$ cat config.mk
export PLATFORM = asap7
export DESIGN_NAME = spfp_div_result_stage
export DESIGN_NICKNAME = d
export VERILOG_FILES = /design/src/rtl/spfp_div_result_stage.sv
export SDC_FILE = /design/constraint.sdc
export NUM_CORES = 1
export LEC_CHECK = 0
export ABC_AREA = 1
export ABC_CLOCK_PERIOD_IN_PS = 319
export BUFFER_PORTS_ARGS = -buffer_cell BUFx2_ASAP7_75t_R
export CORE_ASPECT_RATIO = 0.6
export CORE_MARGIN = 2
export CORE_UTILIZATION = 40
export CORNER = TC
export DETAILED_ROUTE_END_ITERATION = 8
export GPL_TIMING_DRIVEN = 0
export HOLD_SLACK_MARGIN = 12.0
export REMOVE_ABC_BUFFERS = 1
export SYNTH_ARGS = -nofsm -noshare
export SYNTH_HDL_FRONTEND = slang
export SYNTH_SLANG_ARGS = --single-unit
$ cat constraint.sdc
# times in ps, capacitances in fF
create_clock -name clk -period 319 [get_ports clk]
set_input_delay 0 -clock clk [delete_from_list [all_inputs] [get_ports clk]]
set_output_delay 0 -clock clk [all_outputs]
set_load 5 [all_outputs]
$ cat src/rtl/spfp_div_result_stage.sv
// Result stage behind the SPFP divider: classifies the operands, applies
// IEEE-754 special-case and exponent-range handling to the raw quotient, and
// presents the final quotient and exception flags through a 2-deep valid/ready
// pipeline. Sticky flags accumulate for the ALU status logic.
module spfp_div_result_stage #(
   parameter logic [31:0] DEFAULT_NAN = 32'h7FC0_0000
) (
   input  logic        clk,
   input  logic        rst,
   input  logic        in_valid,
   output logic        in_ready,
   input  logic [31:0] n1,
   input  logic [31:0] n2,
   input  logic [31:0] q_raw,
   output logic        out_valid,
   input  logic        out_ready,
   output logic [31:0] z,
   output logic [3:0]  flags,
   input  logic        flag_clr,
   output logic [3:0]  flags_sticky
);

   logic [7:0]  e1, e2;
   logic [22:0] f1, f2;
   logic        zero1_d, inf1_d, nan1_d, snan1_d;
   logic        zero2_d, inf2_d, nan2_d, snan2_d;
   logic        m_lt;
   logic [9:0]  eexp_d;

   logic        s1_valid_q;
   logic        s1_sign_q;
   logic        s1_zero1_q, s1_inf1_q, s1_nan1_q, s1_snan1_q;
   logic        s1_zero2_q, s1_inf2_q, s1_nan2_q, s1_snan2_q;
   logic [9:0]  s1_eexp_q;
   logic [30:0] s1_qraw_q;

   logic        s2_valid_q;
   logic [31:0] s2_z_q, s2_z_d;
   logic [3:0]  s2_flags_q, s2_flags_d;
   logic [3:0]  sticky_q, sticky_d;

   logic        accept, advance, fire;

   assign e1 = n1[30:23];
   assign e2 = n2[30:23];
   assign f1 = n1[22:0];
   assign f2 = n2[22:0];

   assign accept   = in_valid && in_ready;
   assign advance  = s1_valid_q && (!s2_valid_q || out_ready);
   assign fire     = s2_valid_q && out_ready;
   assign in_ready = !s1_valid_q || !s2_valid_q || out_ready;

   // Operand classification and expected exponent; subnormals count as zero.
   always_comb begin
      zero1_d = (e1 == 8'h00);
      inf1_d  = (e1 == 8'hFF) && (f1 == 23'h0);
      nan1_d  = (e1 == 8'hFF) && (f1 != 23'h0);
      snan1_d = nan1_d && !f1[22];
      zero2_d = (e2 == 8'h00);
      inf2_d  = (e2 == 8'hFF) && (f2 == 23'h0);
      nan2_d  = (e2 == 8'hFF) && (f2 != 23'h0);
      snan2_d = nan2_d && !f2[22];
      // Both mantissas carry the same hidden 1, so comparing fractions suffices.
      m_lt    = (f1 < f2);
      eexp_d  = {2'b00, e1} - {2'b00, e2} + 10'd127 - {9'd0, m_lt};
   end

   // S1: capture classification, sign, expected exponent and raw quotient.
   always_ff @(posedge clk) begin
      if (rst) begin
         s1_valid_q <= 1'b0;
         s1_sign_q  <= 1'b0;
         s1_zero1_q <= 1'b0;
         s1_inf1_q  <= 1'b0;
         s1_nan1_q  <= 1'b0;
         s1_snan1_q <= 1'b0;
         s1_zero2_q <= 1'b0;
         s1_inf2_q  <= 1'b0;
         s1_nan2_q  <= 1'b0;
         s1_snan2_q <= 1'b0;
         s1_eexp_q  <= 10'd0;
         s1_qraw_q  <= 31'd0;
      end else begin
         if (accept) begin
            s1_valid_q <= 1'b1;
            s1_sign_q  <= n1[31] ^ n2[31];
            s1_zero1_q <= zero1_d;
            s1_inf1_q  <= inf1_d;
            s1_nan1_q  <= nan1_d;
            s1_snan1_q <= snan1_d;
            s1_zero2_q <= zero2_d;
            s1_inf2_q  <= inf2_d;
            s1_nan2_q  <= nan2_d;
            s1_snan2_q <= snan2_d;
            s1_eexp_q  <= eexp_d;
            s1_qraw_q  <= q_raw[30:0];
         end else if (advance) begin
            s1_valid_q <= 1'b0;
         end
      end
   end

   // Special-case and range resolution, in priority order.
   always_comb begin
      s2_z_d     = {s1_sign_q, s1_qraw_q};
      s2_flags_d = 4'b0000;
      if (s1_nan1_q || s1_nan2_q) begin
         s2_z_d        = DEFAULT_NAN;
         s2_flags_d[3] = s1_snan1_q || s1_snan2_q;
      end else if ((s1_inf1_q && s1_inf2_q) || (s1_zero1_q && s1_zero2_q)) begin
         s2_z_d     = DEFAULT_NAN;
         s2_flags_d = 4'b1000;
      end else if (s1_inf1_q) begin
         s2_z_d = {s1_sign_q, 8'hFF, 23'h0};
      end else if (s1_inf2_q) begin
         s2_z_d = {s1_sign_q, 31'h0};
      end else if (s1_zero2_q) begin
         s2_z_d     = {s1_sign_q, 8'hFF, 23'h0};
         s2_flags_d = 4'b0100;
      end else if (s1_zero1_q) begin
         s2_z_d = {s1_sign_q, 31'h0};
      end else if ($signed(s1_eexp_q) >= 10'sd255) begin
         s2_z_d     = {s1_sign_q, 8'hFF, 23'h0};
         s2_flags_d = 4'b0010;
      end else if ($signed(s1_eexp_q) <= 10'sd0) begin
         s2_z_d     = {s1_sign_q, 31'h0};
         s2_flags_d = 4'b0001;
      end
   end

   // Fired flags survive a simultaneous clear.
   always_comb begin
      sticky_d = (flag_clr ? 4'b0000 : sticky_q) | (fire ? s2_flags_q : 4'b0000);
   end

   // S2: output register, held while the consumer stalls.
   always_ff @(posedge clk) begin
      if (rst) begin
         s2_valid_q <= 1'b0;
         s2_z_q     <= 32'd0;
         s2_flags_q <= 4'd0;
         sticky_q   <= 4'd0;
      end else begin
         sticky_q <= sticky_d;
         if (advance) begin
            s2_valid_q <= 1'b1;
            s2_z_q     <= s2_z_d;
            s2_flags_q <= s2_flags_d;
         end else if (fire) begin
            s2_valid_q <= 1'b0;
         end
      end
   end

   assign out_valid    = s2_valid_q;
   assign z            = s2_z_q;
   assign flags        = s2_flags_q;
   assign flags_sticky = sticky_q;

endmodule
==> results of run 1 <==
[cells in the mapped netlist]
master	number	share of area, %
OR3x1	3	0.32
NAND2x2	2	0.36
AO22x1	3	0.49
NOR2x2	7	1.3
OA211x2	11	1.6
BUFx2	27	2.4
AOI22x1	3	0.54
FAx1	2	0.50
AOI211x1	1	0.22
AO32x1	5	0.72
AND5x1	5	0.72
AND3x2	1	0.13
OR4x2	1	0.14
XNOR2x2	10	2.0
OA21x2	61	7.7
INVx3	1	0.090
INVx2	4	0.29
NAND3x2	2	0.72
BUFx4f	1	0.14
OR4x1	8	1.0
NAND2x1	62	6.7
OR2x2	1	0.11
AND3x1	3	0.32
AOI221x1	9	2.3
AND2x2	36	3.9
AND2x4	1	0.18
AO21x1	43	4.6
MAJx2	2	0.32
INVx1	129	7.0
OR5x1	8	1.2
OAI22x1	2	0.36
BUFx8	2	0.43
NOR2x1	24	2.6
BUFx3	1	0.11
AND4x1	25	3.2
OAI21x1	19	2.7
NOR3x1	4	0.79
NAND3x1	4	0.79
DFFHQNx1	92	33
XOR2x2	16	3.2
XOR2x1	2	0.43
AOI21x1	30	4.3
[logic make-up (layout without fill, tap and decap cells)]
family / Yosys count / after routing / synth area share [%]
xor gates and xnor gates: 28 / 28 / 5.59
AOI/OAI and AO/OA: 187 / 187 / 25.6
adders and majority gates: 4 / 4 / 0.829
buffers and inverters: 165 / 475 / 10.5
DFF: 92 / 92 / 33.2
and+or+nand+nor: 197 / 197 / 24.4
[sequential cells by signal (all words and copies together), names as in the netlist, 4 cells and up]
register,cells
z,32
flags,4
s1_eexp_q,10
flags_sticky,4
s1_qraw_q,31
[final cells by class]
| type | instances | area (µm²) |
|---|---|---|
| inverter | 134 | 6.08 |
| fill | 1015 | 89.6 |
| clock inverter | 3 | 0.262 |
| sequential | 92 | 26.8 |
| clock buffer | 13 | 1.98 |
| timing repair buffer | 325 | 24.8 |
| tap | 80 | 2.33 |
| multi-input combinational | 416 | 45.8 |
[per-stage QoR]
step	cell area, µm²	utilization [%]	hold WS, ps	TNS, ps
detailed placement	92.3	46.7	27.5	-1315
CTS	108	54.6	13.3	0
global placement	91.0	46.0	27.4	-18300
floorplan	78.4	-	-5.29	-9119
finish	108	54.7	15.2	0
global route	108	54.7	12.1	0
[power by group through the flow]
stage | sequential [mW] | combinational, mW | clock (mW)
floorplan | 0.385 | 0.181 | 0
global placement | 0.387 | 0.237 | 0
detailed placement | 0.387 | 0.243 | 0
global route | 0.374 | 0.299 | 0.256
finish | 0.373 | 0.284 | 0.244
CTS | 0.373 | 0.284 | 0.247
[worst max path at each step]
stage,start,to
global route,out_valid$_SDFFE_PP0P_,z[0]$_SDFFE_PP0P_
finish,out_valid$_SDFFE_PP0P_,z[0]$_SDFFE_PP0P_
floorplan,out_valid$_SDFFE_PP0P_,s1_eexp_q[3]$_SDFFE_PP0P_
detailed placement,out_valid$_SDFFE_PP0P_,s1_qraw_q[0]$_SDFFE_PP0P_
CTS,s1_zero1_q$_SDFFE_PP0P_,z[15]$_SDFFE_PP0P_
global placement,out_valid$_SDFFE_PP0P_,s1_eexp_q[3]$_SDFFE_PP0P_
[routing by layer]
metal	global-route usage, %	wire, µm	part of all wire, %	vias up
M4	2.23	159	8.0	110
M6	0	0	0	2
M2	15.9	802	40	3675
M1	-	-	-	2820
M3	14.0	917	46	388
M5	2.40	119	6.0	2
M7	0	0	0	-
[critical path, delay by kind of cell (launching register included)]
family                 cells  cell delay (ps)
buffers and inverters      2               68
DFF                        1               60
AOI/OAI and AO/OA          1               13
and+or+nand+nor            3              128
[what timing repair did]
item                                   CTS  global route
pin swaps                                2             1
setup buffers                            4             0
gates resized for setup                  5             5
hold buffers                           174             1
setup endpoints to repair               82            39
endpoints found under the hold margin   70             1
==> flow_summary.json, run 1 <==
{
  "p_sw_share_pct": 30.5,
  "worstMarginPinSlew_ps": 156,
  "path_cells": "NOR2x1 -> NOR2x2 -> INVx4 -> BUFx16f -> OR5x1 -> AOI21x1",
  "syn-instance-count": 673,
  "nNetsFinal": 1081,
  "final_cell_mix": "BUFx2 (317), INVx1 (125), DFFHQNx1 (92), NAND2x1 (62), OA21x2 (61)",
  "core_area_um2": 198,
  "hold_violations": 0,
  "yosysSeqAreaShare_pct": 33.2,
  "syn_to_final_growth_pct": 33.6,
  "clk_pin_slew_worst_paths_ps": 27,
  "vias": 6997,
  "p_per_area_nw_per_um2": 8330,
  "cp_slowest_cell": "DFFHQNx1",
  "slew_viol_final": 0,
  "outcome": "completed",
  "holdPathStages": 5,
  "dp.cells": 868,
  "numCtsBuffers": 9,
  "worstHoldStart": "q_raw[1]",
  "die_h_um": 15.0,
  "reg2reg_from": "out_valid$_SDFFE_PP0P_",
  "drtPass1Iterations": 4,
  "grt_pass1_vias": 6713,
  "worstPathRequired_ps": 368,
  "hp-class": "input port to register",
  "p_switching_uw": 274,
  "fin_cells": 1063,
  "cts_tree": "done",
  "setup.worst_path.start_class": "register",
  "setup.worst_path.end_class": "register",
  "drive_gt1_share_pct": 51.2,
  "r2r_slack_ps": 10,
  "yosys_warnings": 1,
  "p_comb_share_pct": 31.6,
  "power_leakage_nw": 94.5,
  "clockPowerShare_pct": 27.1,
  "wirelength_mm": 2.00,
  "internal_power_uw": 626,
  "syn_avg_cell_area_um2": 0.120,
  "seqPwrFrac_pct": 41.4,
  "r2r_cells": 6,
  "start_util_pct": 40.9,
  "htreeDepth": 3,
  "slew-limit-headroom_pct": 51.3,
  "clock_path_buffers": 2,
  "setup_slack_ps": 9.68,
  "critPathMaxStageDelay_ps": 60,
  "p_total_uw": 901,
  "worst-setup-path-type": "register to register",
  "row_count": 40,
  "drv_cap": 0,
  "clock_latency_ps": 65,
  "antenna_left": 0,
  "antenna_cells": 0,
  "drt_iter0_drc": 85,
  "finalCriticalPeriod_ps": 309,
  "clkSinkCount": 92,
  "port_buffers": 141,
  "dp_hpwl_mm": 1.51,
  "ios": 143,
  "grt_pass1_wl_mm": 3.18,
  "die_w_um": 22.4,
  "rsz0062_at_grt": "no",
  "ys_seq_elements": 92,
  "final_common_cell": "BUFx2",
  "peakVddDrop_v": 0.00333,
  "synth_area_um2": 80.9,
  "dp_slack_ps": -44.0,
  "fin_crit_sh_pct": 97.0,
  "fmax_mhz": 3230,
  "r2r_end": "z[0]$_SDFFE_PP0P_",
  "dieArea_um2": 336,
  "vias_per_cell": 6.58,
  "worstHoldEndpoint": "s1_qraw_q[1]$_SDFFE_PP0P_",
  "setup_viol": 0,
  "clockRootBuffer": "BUFx4",
  "grt_max_degree": 37,
  "grt_util_all_layers_pct": 7.08,
  "grt_overflow_total": 0,
  "cp_max_fo": 32,
  "yosys.cell_types.count": 42,
  "place_congestion": 0.573,
  "drc": 0,
  "arrival_ps": 358,
  "skew_ps": 4.37,
  "wire_per_inst_um": 1.88
}
Note: power is estimated with default switching activity, not from simulation.
==> inputs of run 2 (changes only) <==
--- a/config.mk
+++ b/config.mk
@@ -16,6 +16,7 @@
 export GPL_TIMING_DRIVEN = 0
 export HOLD_SLACK_MARGIN = 12.0
 export REMOVE_ABC_BUFFERS = 1
+export SETUP_SLACK_MARGIN = 40.0
 export SYNTH_ARGS = -nofsm -noshare
 export SYNTH_HDL_FRONTEND = slang
 export SYNTH_SLANG_ARGS = --single-unit
==> run 2 against run 1 <==
  * Clock-buffer cell count did not move
  * Combinational power rose by 4%
  * Flip-flop and latch count did not move
  * Worst hold slack got worse by 1.9 ps
  * Clock power barely moved
  * Global-route usage rose by 0.22 points
  * Sequential share of layout area fell by 0.56 points
  * Via count rose by 1.8%
  * Critical endpoint is now s1_snan1_q$_SDFFE_PP0P_
==> flow_summary.json, run 2 (synthesis results as in run 1) <==
{
  "antenna_left": 0,
  "nFillCells": 1002,
  "drv_cap": 0,
  "outcome": "completed",
  "row_count": 40,
  "port_buffers": 141,
  "skew_ps": 4.70,
  "dieArea_um2": 336,
  "largest_reg_flops": 32,
  "grt_pass1_vias": 6786,
  "ios": 143,
  "setup.worst_path.end_class": "register",
  "drt_iter0_drc": 76,
  "clk_pin_slew_worst_paths_ps": 28,
  "drtPass1Iterations": 3,
  "numCtsBuffers": 9,
  "core_area_um2": 198,
  "grt_pass1_wl_mm": 3.27,
  "final_cell_mix": "BUFx2 (313), INVx1 (124), DFFHQNx1 (92), NAND2x1 (62), OA21x2 (61)",
  "peakVddDrop_v": 0.00334,
  "drc": 0,
  "p_per_area_nw_per_um2": 8260,
  "worst-setup-path-type": "register to register",
  "vias": 7124,
  "power_leakage_nw": 97.6,
  "nNetsFinal": 1100,
  "hold_ws_ps": 13.4,
  "antenna_cells": 0,
  "wirelength_mm": 2.09,
  "hold_violations": 0,
  "grt_max_degree": 37,
  "r2r_slack_ps": 42,
  "clockRootBuffer": "BUFx4",
  "finalCriticalPeriod_ps": 277,
  "start_util_pct": 40.9,
  "dp_hpwl_mm": 1.51,
  "tns_ps": 0,
  "drive_gt1_share_pct": 52.5,
  "grt_util_all_layers_pct": 7.30,
  "clkSinkCount": 92,
  "worstPathRequired_ps": 373,
  "cp_max_fo": 4,
  "die_h_um": 15.0,
  "worstMarginPinSlew_ps": 157,
  "dp.cells": 868,
  "p_total_uw": 914,
  "seq_area_um2": 26.8,
  "clock_path_buffers": 2,
  "vias_per_cell": 6.58,
  "cts_tree": "done",
  "fin_cells": 1082,
  "wire_per_inst_um": 1.93,
  "slew_viol_final": 0,
  "place_congestion": 0.573,
  "hp-class": "input port to register",
  "fin_crit_sh_pct": 87.0,
  "fmax_mhz": 3600,
  "die_w_um": 22.4,
  "arrival_ps": 331,
  "rsz0062_at_grt": "yes",
  "setup_viol": 0,
  "final_common_cell": "BUFx2",
  "grt_overflow_total": 0,
  "htreeDepth": 3,
  "multi_input_comb_area_um2": 46.2,
  "syn_to_final_growth_pct": 36.7,
  "slew-limit-headroom_pct": 51.0,
  "setup.worst_path.start_class": "register",
  "clock_latency_ps": 65
}
run 2: cell count changes in the layout (fill, tap and decap cells not counted), moves of 2 or more:
cell / previous run / this run
BUFx2: 317 / 313
BUFx10: 2 / 0
BUFx6f: 1 / 3
BUFx12f: 1 / 3
BUFx3: 3 / 22
run 2: layer usage:
| layer | wire length (µm) | global-route usage, % | vias up |
|---|---|---|---|
| M1 | - | - | 2858 |
| M2 | 829 | 16.7 | 3738 |
| M3 | 943 | 14.3 | 409 |
| M4 | 187 | 2.15 | 115 |
| M5 | 126 | 2.48 | 2 |
| M6 | 0 | 0 | 2 |
| M7 | 0 | 0 | - |
run 2: power by group:
group	switching, mW	leakage (nW)	internal (mW)
logic	0.152	74.0	0.144
clock network	0.118	3.02	0.127
registers	0.0101	20.6	0.363
run 2: cell type report:
type	count	share of cell area, %
Multi-Input combinational cell	417	41.8
Clock buffer	13	1.79
Sequential cell	92	24.3
Timing Repair inverter	1	0.0659
Tap cell	80	2.11
Timing Repair Buffer	342	24.0
Inverter	134	5.76
Clock inverter	3	0.237
run 2: critical path: stages, from the launching register on:
cell and delay [ps]:
DFFHQNx1 65, NOR2x2 18, AND2x4 23, NOR2x2 24, BUFx12f 24, BUFx6f 15, AND3x1 25, BUFx3 20
OAI21x1 14, NOR2x1 13, OA21x2 21
run 2: metrics by stage:
| step | setup WS [ps] | area (µm²) | util [%] |
|---|---|---|---|
| floorplan | -189 | 78.4 | - |
| CTS | 40.1 | 109 | 55.3 |
| global placement | -316 | 91.0 | 46.0 |
| global route | 32.6 | 111 | 55.9 |
| finish | 41.5 | 111 | 55.9 |
| detailed placement | -44.0 | 92.3 | 46.7 |
run 2: final timing paths:
path	end	startpoint	cells after the start
worst max-delay path	s1_snan1_q$_SDFFE_PP0P_	out_valid$_SDFFE_PP0P_	10
worst min-delay path	s1_nan1_q$_SDFFE_PP0P_	n1[4]	5
worst max register to register	s1_snan1_q$_SDFFE_PP0P_	out_valid$_SDFFE_PP0P_	10
worst min register to register	z[26]$_SDFFE_PP0P_	z[26]$_SDFFE_PP0P_	1
run 2: repair_timing:
item,in CTS,in global routing
cloned,1,1
setup buffers,18,6
resized for setup,17,12
pin swaps,13,8
setup endpoints to repair,85,50
endpoints found under the hold margin,67,0
hold buffers,172,0
==> inputs of run 3 (changes only) <==
--- a/config.mk
+++ b/config.mk
@@ -12,6 +12,7 @@
 export CORE_MARGIN = 2
 export CORE_UTILIZATION = 40
 export CORNER = TC
+export CTS_BUF_LIST = BUFx8_ASAP7_75t_R
 export DETAILED_ROUTE_END_ITERATION = 8
 export GPL_TIMING_DRIVEN = 0
 export HOLD_SLACK_MARGIN = 12.0
==> run 3 against run 2 <==
  * Global-route usage shrank 0.18 points
  * Routed wire length shrank 2.9%
  * Clock power shrank 3%
  * Critical endpoint is now s1_inf2_q$_SDFFE_PP0P_
  * Critical path type unchanged
  * Cell count shrank 4.7%
==> flow_summary.json, run 3 (synthesis results as in run 1) <==
{
  "outcome": "completed",
  "clockRootBuffer": "BUFx8",
  "drtPass1Iterations": 3,
  "antenna_left": 0,
  "dpl_cell_area_um2": 92.3,
  "critPathBufInv": 1,
  "hold_violations": 0,
  "final_util_pct": 54.0,
  "clkSinkCount": 92,
  "tns_ps": 0,
  "clock_path_buffers": 2,
  "clock_latency_ps": 55,
  "cts_tree": "done",
  "core_area_um2": 198,
  "finalCriticalPeriod_ps": 276,
  "cp_slowest_cell": "DFFHQNx1",
  "dp_slack_ps": -44.0,
  "vias_per_cell": 6.57,
  "grt_pass1_wl_mm": 3.17,
  "power_leakage_nw": 93.7,
  "die_w_um": 22.4,
  "drv_cap": 0,
  "syn_to_final_growth_pct": 32.1,
  "seq_area_um2": 26.8,
  "clk_pin_slew_worst_paths_ps": 18,
  "p_total_uw": 898,
  "htreeDepth": 3,
  "cp_max_fo": 4,
  "setup.worst_path.end_class": "register",
  "path_cells": "NOR2x2 -> AND2x4 -> NOR2x2 -> BUFx12f -> AND5x2 -> AND4x1 -> AO21x1 -> AND2x2",
  "path_common_cell": "NOR2x2",
  "row_count": 40,
  "wirelength_mm": 2.03,
  "drive_gt1_share_pct": 50.1,
  "multi_input_comb_area_um2": 46.3,
  "rsz0062_at_grt": "yes",
  "hold_ws_ps": 13.7,
  "dp.cells": 868,
  "hp-class": "input port to register",
  "port_buffers": 141,
  "nFillCells": 1011,
  "p_per_area_nw_per_um2": 8400,
  "setup.worst_path.start_class": "register",
  "drc": 0,
  "place_congestion": 0.573,
  "arrival_ps": 318,
  "worstMarginPinSlew_ps": 156,
  "path_delay_family": "simple AND/OR/NAND/NOR gates",
  "worst-setup-path-type": "register to register",
  "grt_pass1_vias": 6530,
  "antenna_cells": 0,
  "wire_per_inst_um": 1.97,
  "dieArea_um2": 336,
  "worstPathRequired_ps": 361,
  "nNetsFinal": 1049,
  "start_util_pct": 40.9,
  "peakVddDrop_v": 0.00372,
  "drt_iter0_drc": 74,
  "fmax_mhz": 3620,
  "grt_util_all_layers_pct": 7.12,
  "grt_overflow_total": 0,
  "setup_slack_ps": 42.8,
  "fin_area_um2": 107,
  "skew_ps": 3.30,
  "wl_m4_um": 158,
  "setup_viol": 0,
  "m2_length_um": 826,
  "largest_reg_flops": 32,
  "final_common_cell": "BUFx2",
  "dr_wl_m3_um": 915,
  "slew_viol_final": 0,
  "slew-limit-headroom_pct": 51.2,
  "final_cell_mix": "BUFx2 (261), INVx1 (125), DFFHQNx1 (92), OA21x2 (61), NAND2x1 (60)",
  "fin_cells": 1031,
  "critPathMaxStageDelay_ps": 63,
  "die_h_um": 15.0,
  "vias": 6769,
  "dp_hpwl_mm": 1.51,
  "grt_max_degree": 37,
  "fin_crit_sh_pct": 86.6,
  "numCtsBuffers": 9,
  "ios": 143
}
==> run 3: cell types whose count changed in the layout (fill, tap and decap cells not counted), sizes merged <==
cell     previous run  this run
CKINVDC             1         0
BUF               355       301
INV               137       141
==> run 3: metal layers <==
metal  GRT usage, %  share of wire [%]
M7                0                  0
M6                0                  0
M5             2.56                6.2
M4             2.10                7.8
M3             13.9                 45
M2             16.2                 41
==> run 3: report_power, final <==
| part | total [mW] | switching, mW | internal [mW] |
|---|---|---|---|
| sequential | 0.375 | 0.0101 | 0.365 |
| clock | 0.238 | 0.123 | 0.115 |
| combinational | 0.286 | 0.149 | 0.137 |
==> run 3: layout make-up <==
cell class	count	share of cell area [%]
Inverter	134	5.87
Timing Repair inverter	1	0.0682
Sequential cell	92	25.1
Timing Repair Buffer	291	21.4
Multi-Input combinational cell	417	43.3
Clock inverter	6	0.450
Tap cell	80	2.18
Clock buffer	10	1.64
==> run 3: worst register-to-register path, delay by kind of cell, from the launching register on <==
kind                   cells  stage delay, ps
and+or+nand+nor            6             158
DFF                        1              63
buffers and inverters      1              26
AOI/OAI and AO/OA          1              17
==> run 3: worst paths after layout <==
path                          startpoint                    endpoint  slack, ps  cells past startpoint
setup / recovery  out_valid$_SDFFE_PP0P_      s1_inf2_q$_SDFFE_PP0P_         43                      8
hold / removal                 out_ready  flags_sticky[3]$_SDFF_PP0_         14                      4
setup reg to reg  out_valid$_SDFFE_PP0P_      s1_inf2_q$_SDFFE_PP0P_         43                      8
hold reg to reg       z[26]$_SDFFE_PP0P_          z[26]$_SDFFE_PP0P_         61                      1
==> run 3: what timing repair did <==
action / 4_1_cts / 5_1_grt
cloned: 1 / 1
resized for setup: 24 / 13
hold buffers: 122 / 0
hold endpoints to repair: 53 / 0
setup buffers: 19 / 4
setup endpoints to repair: 85 / 50
pin swaps: 18 / 12
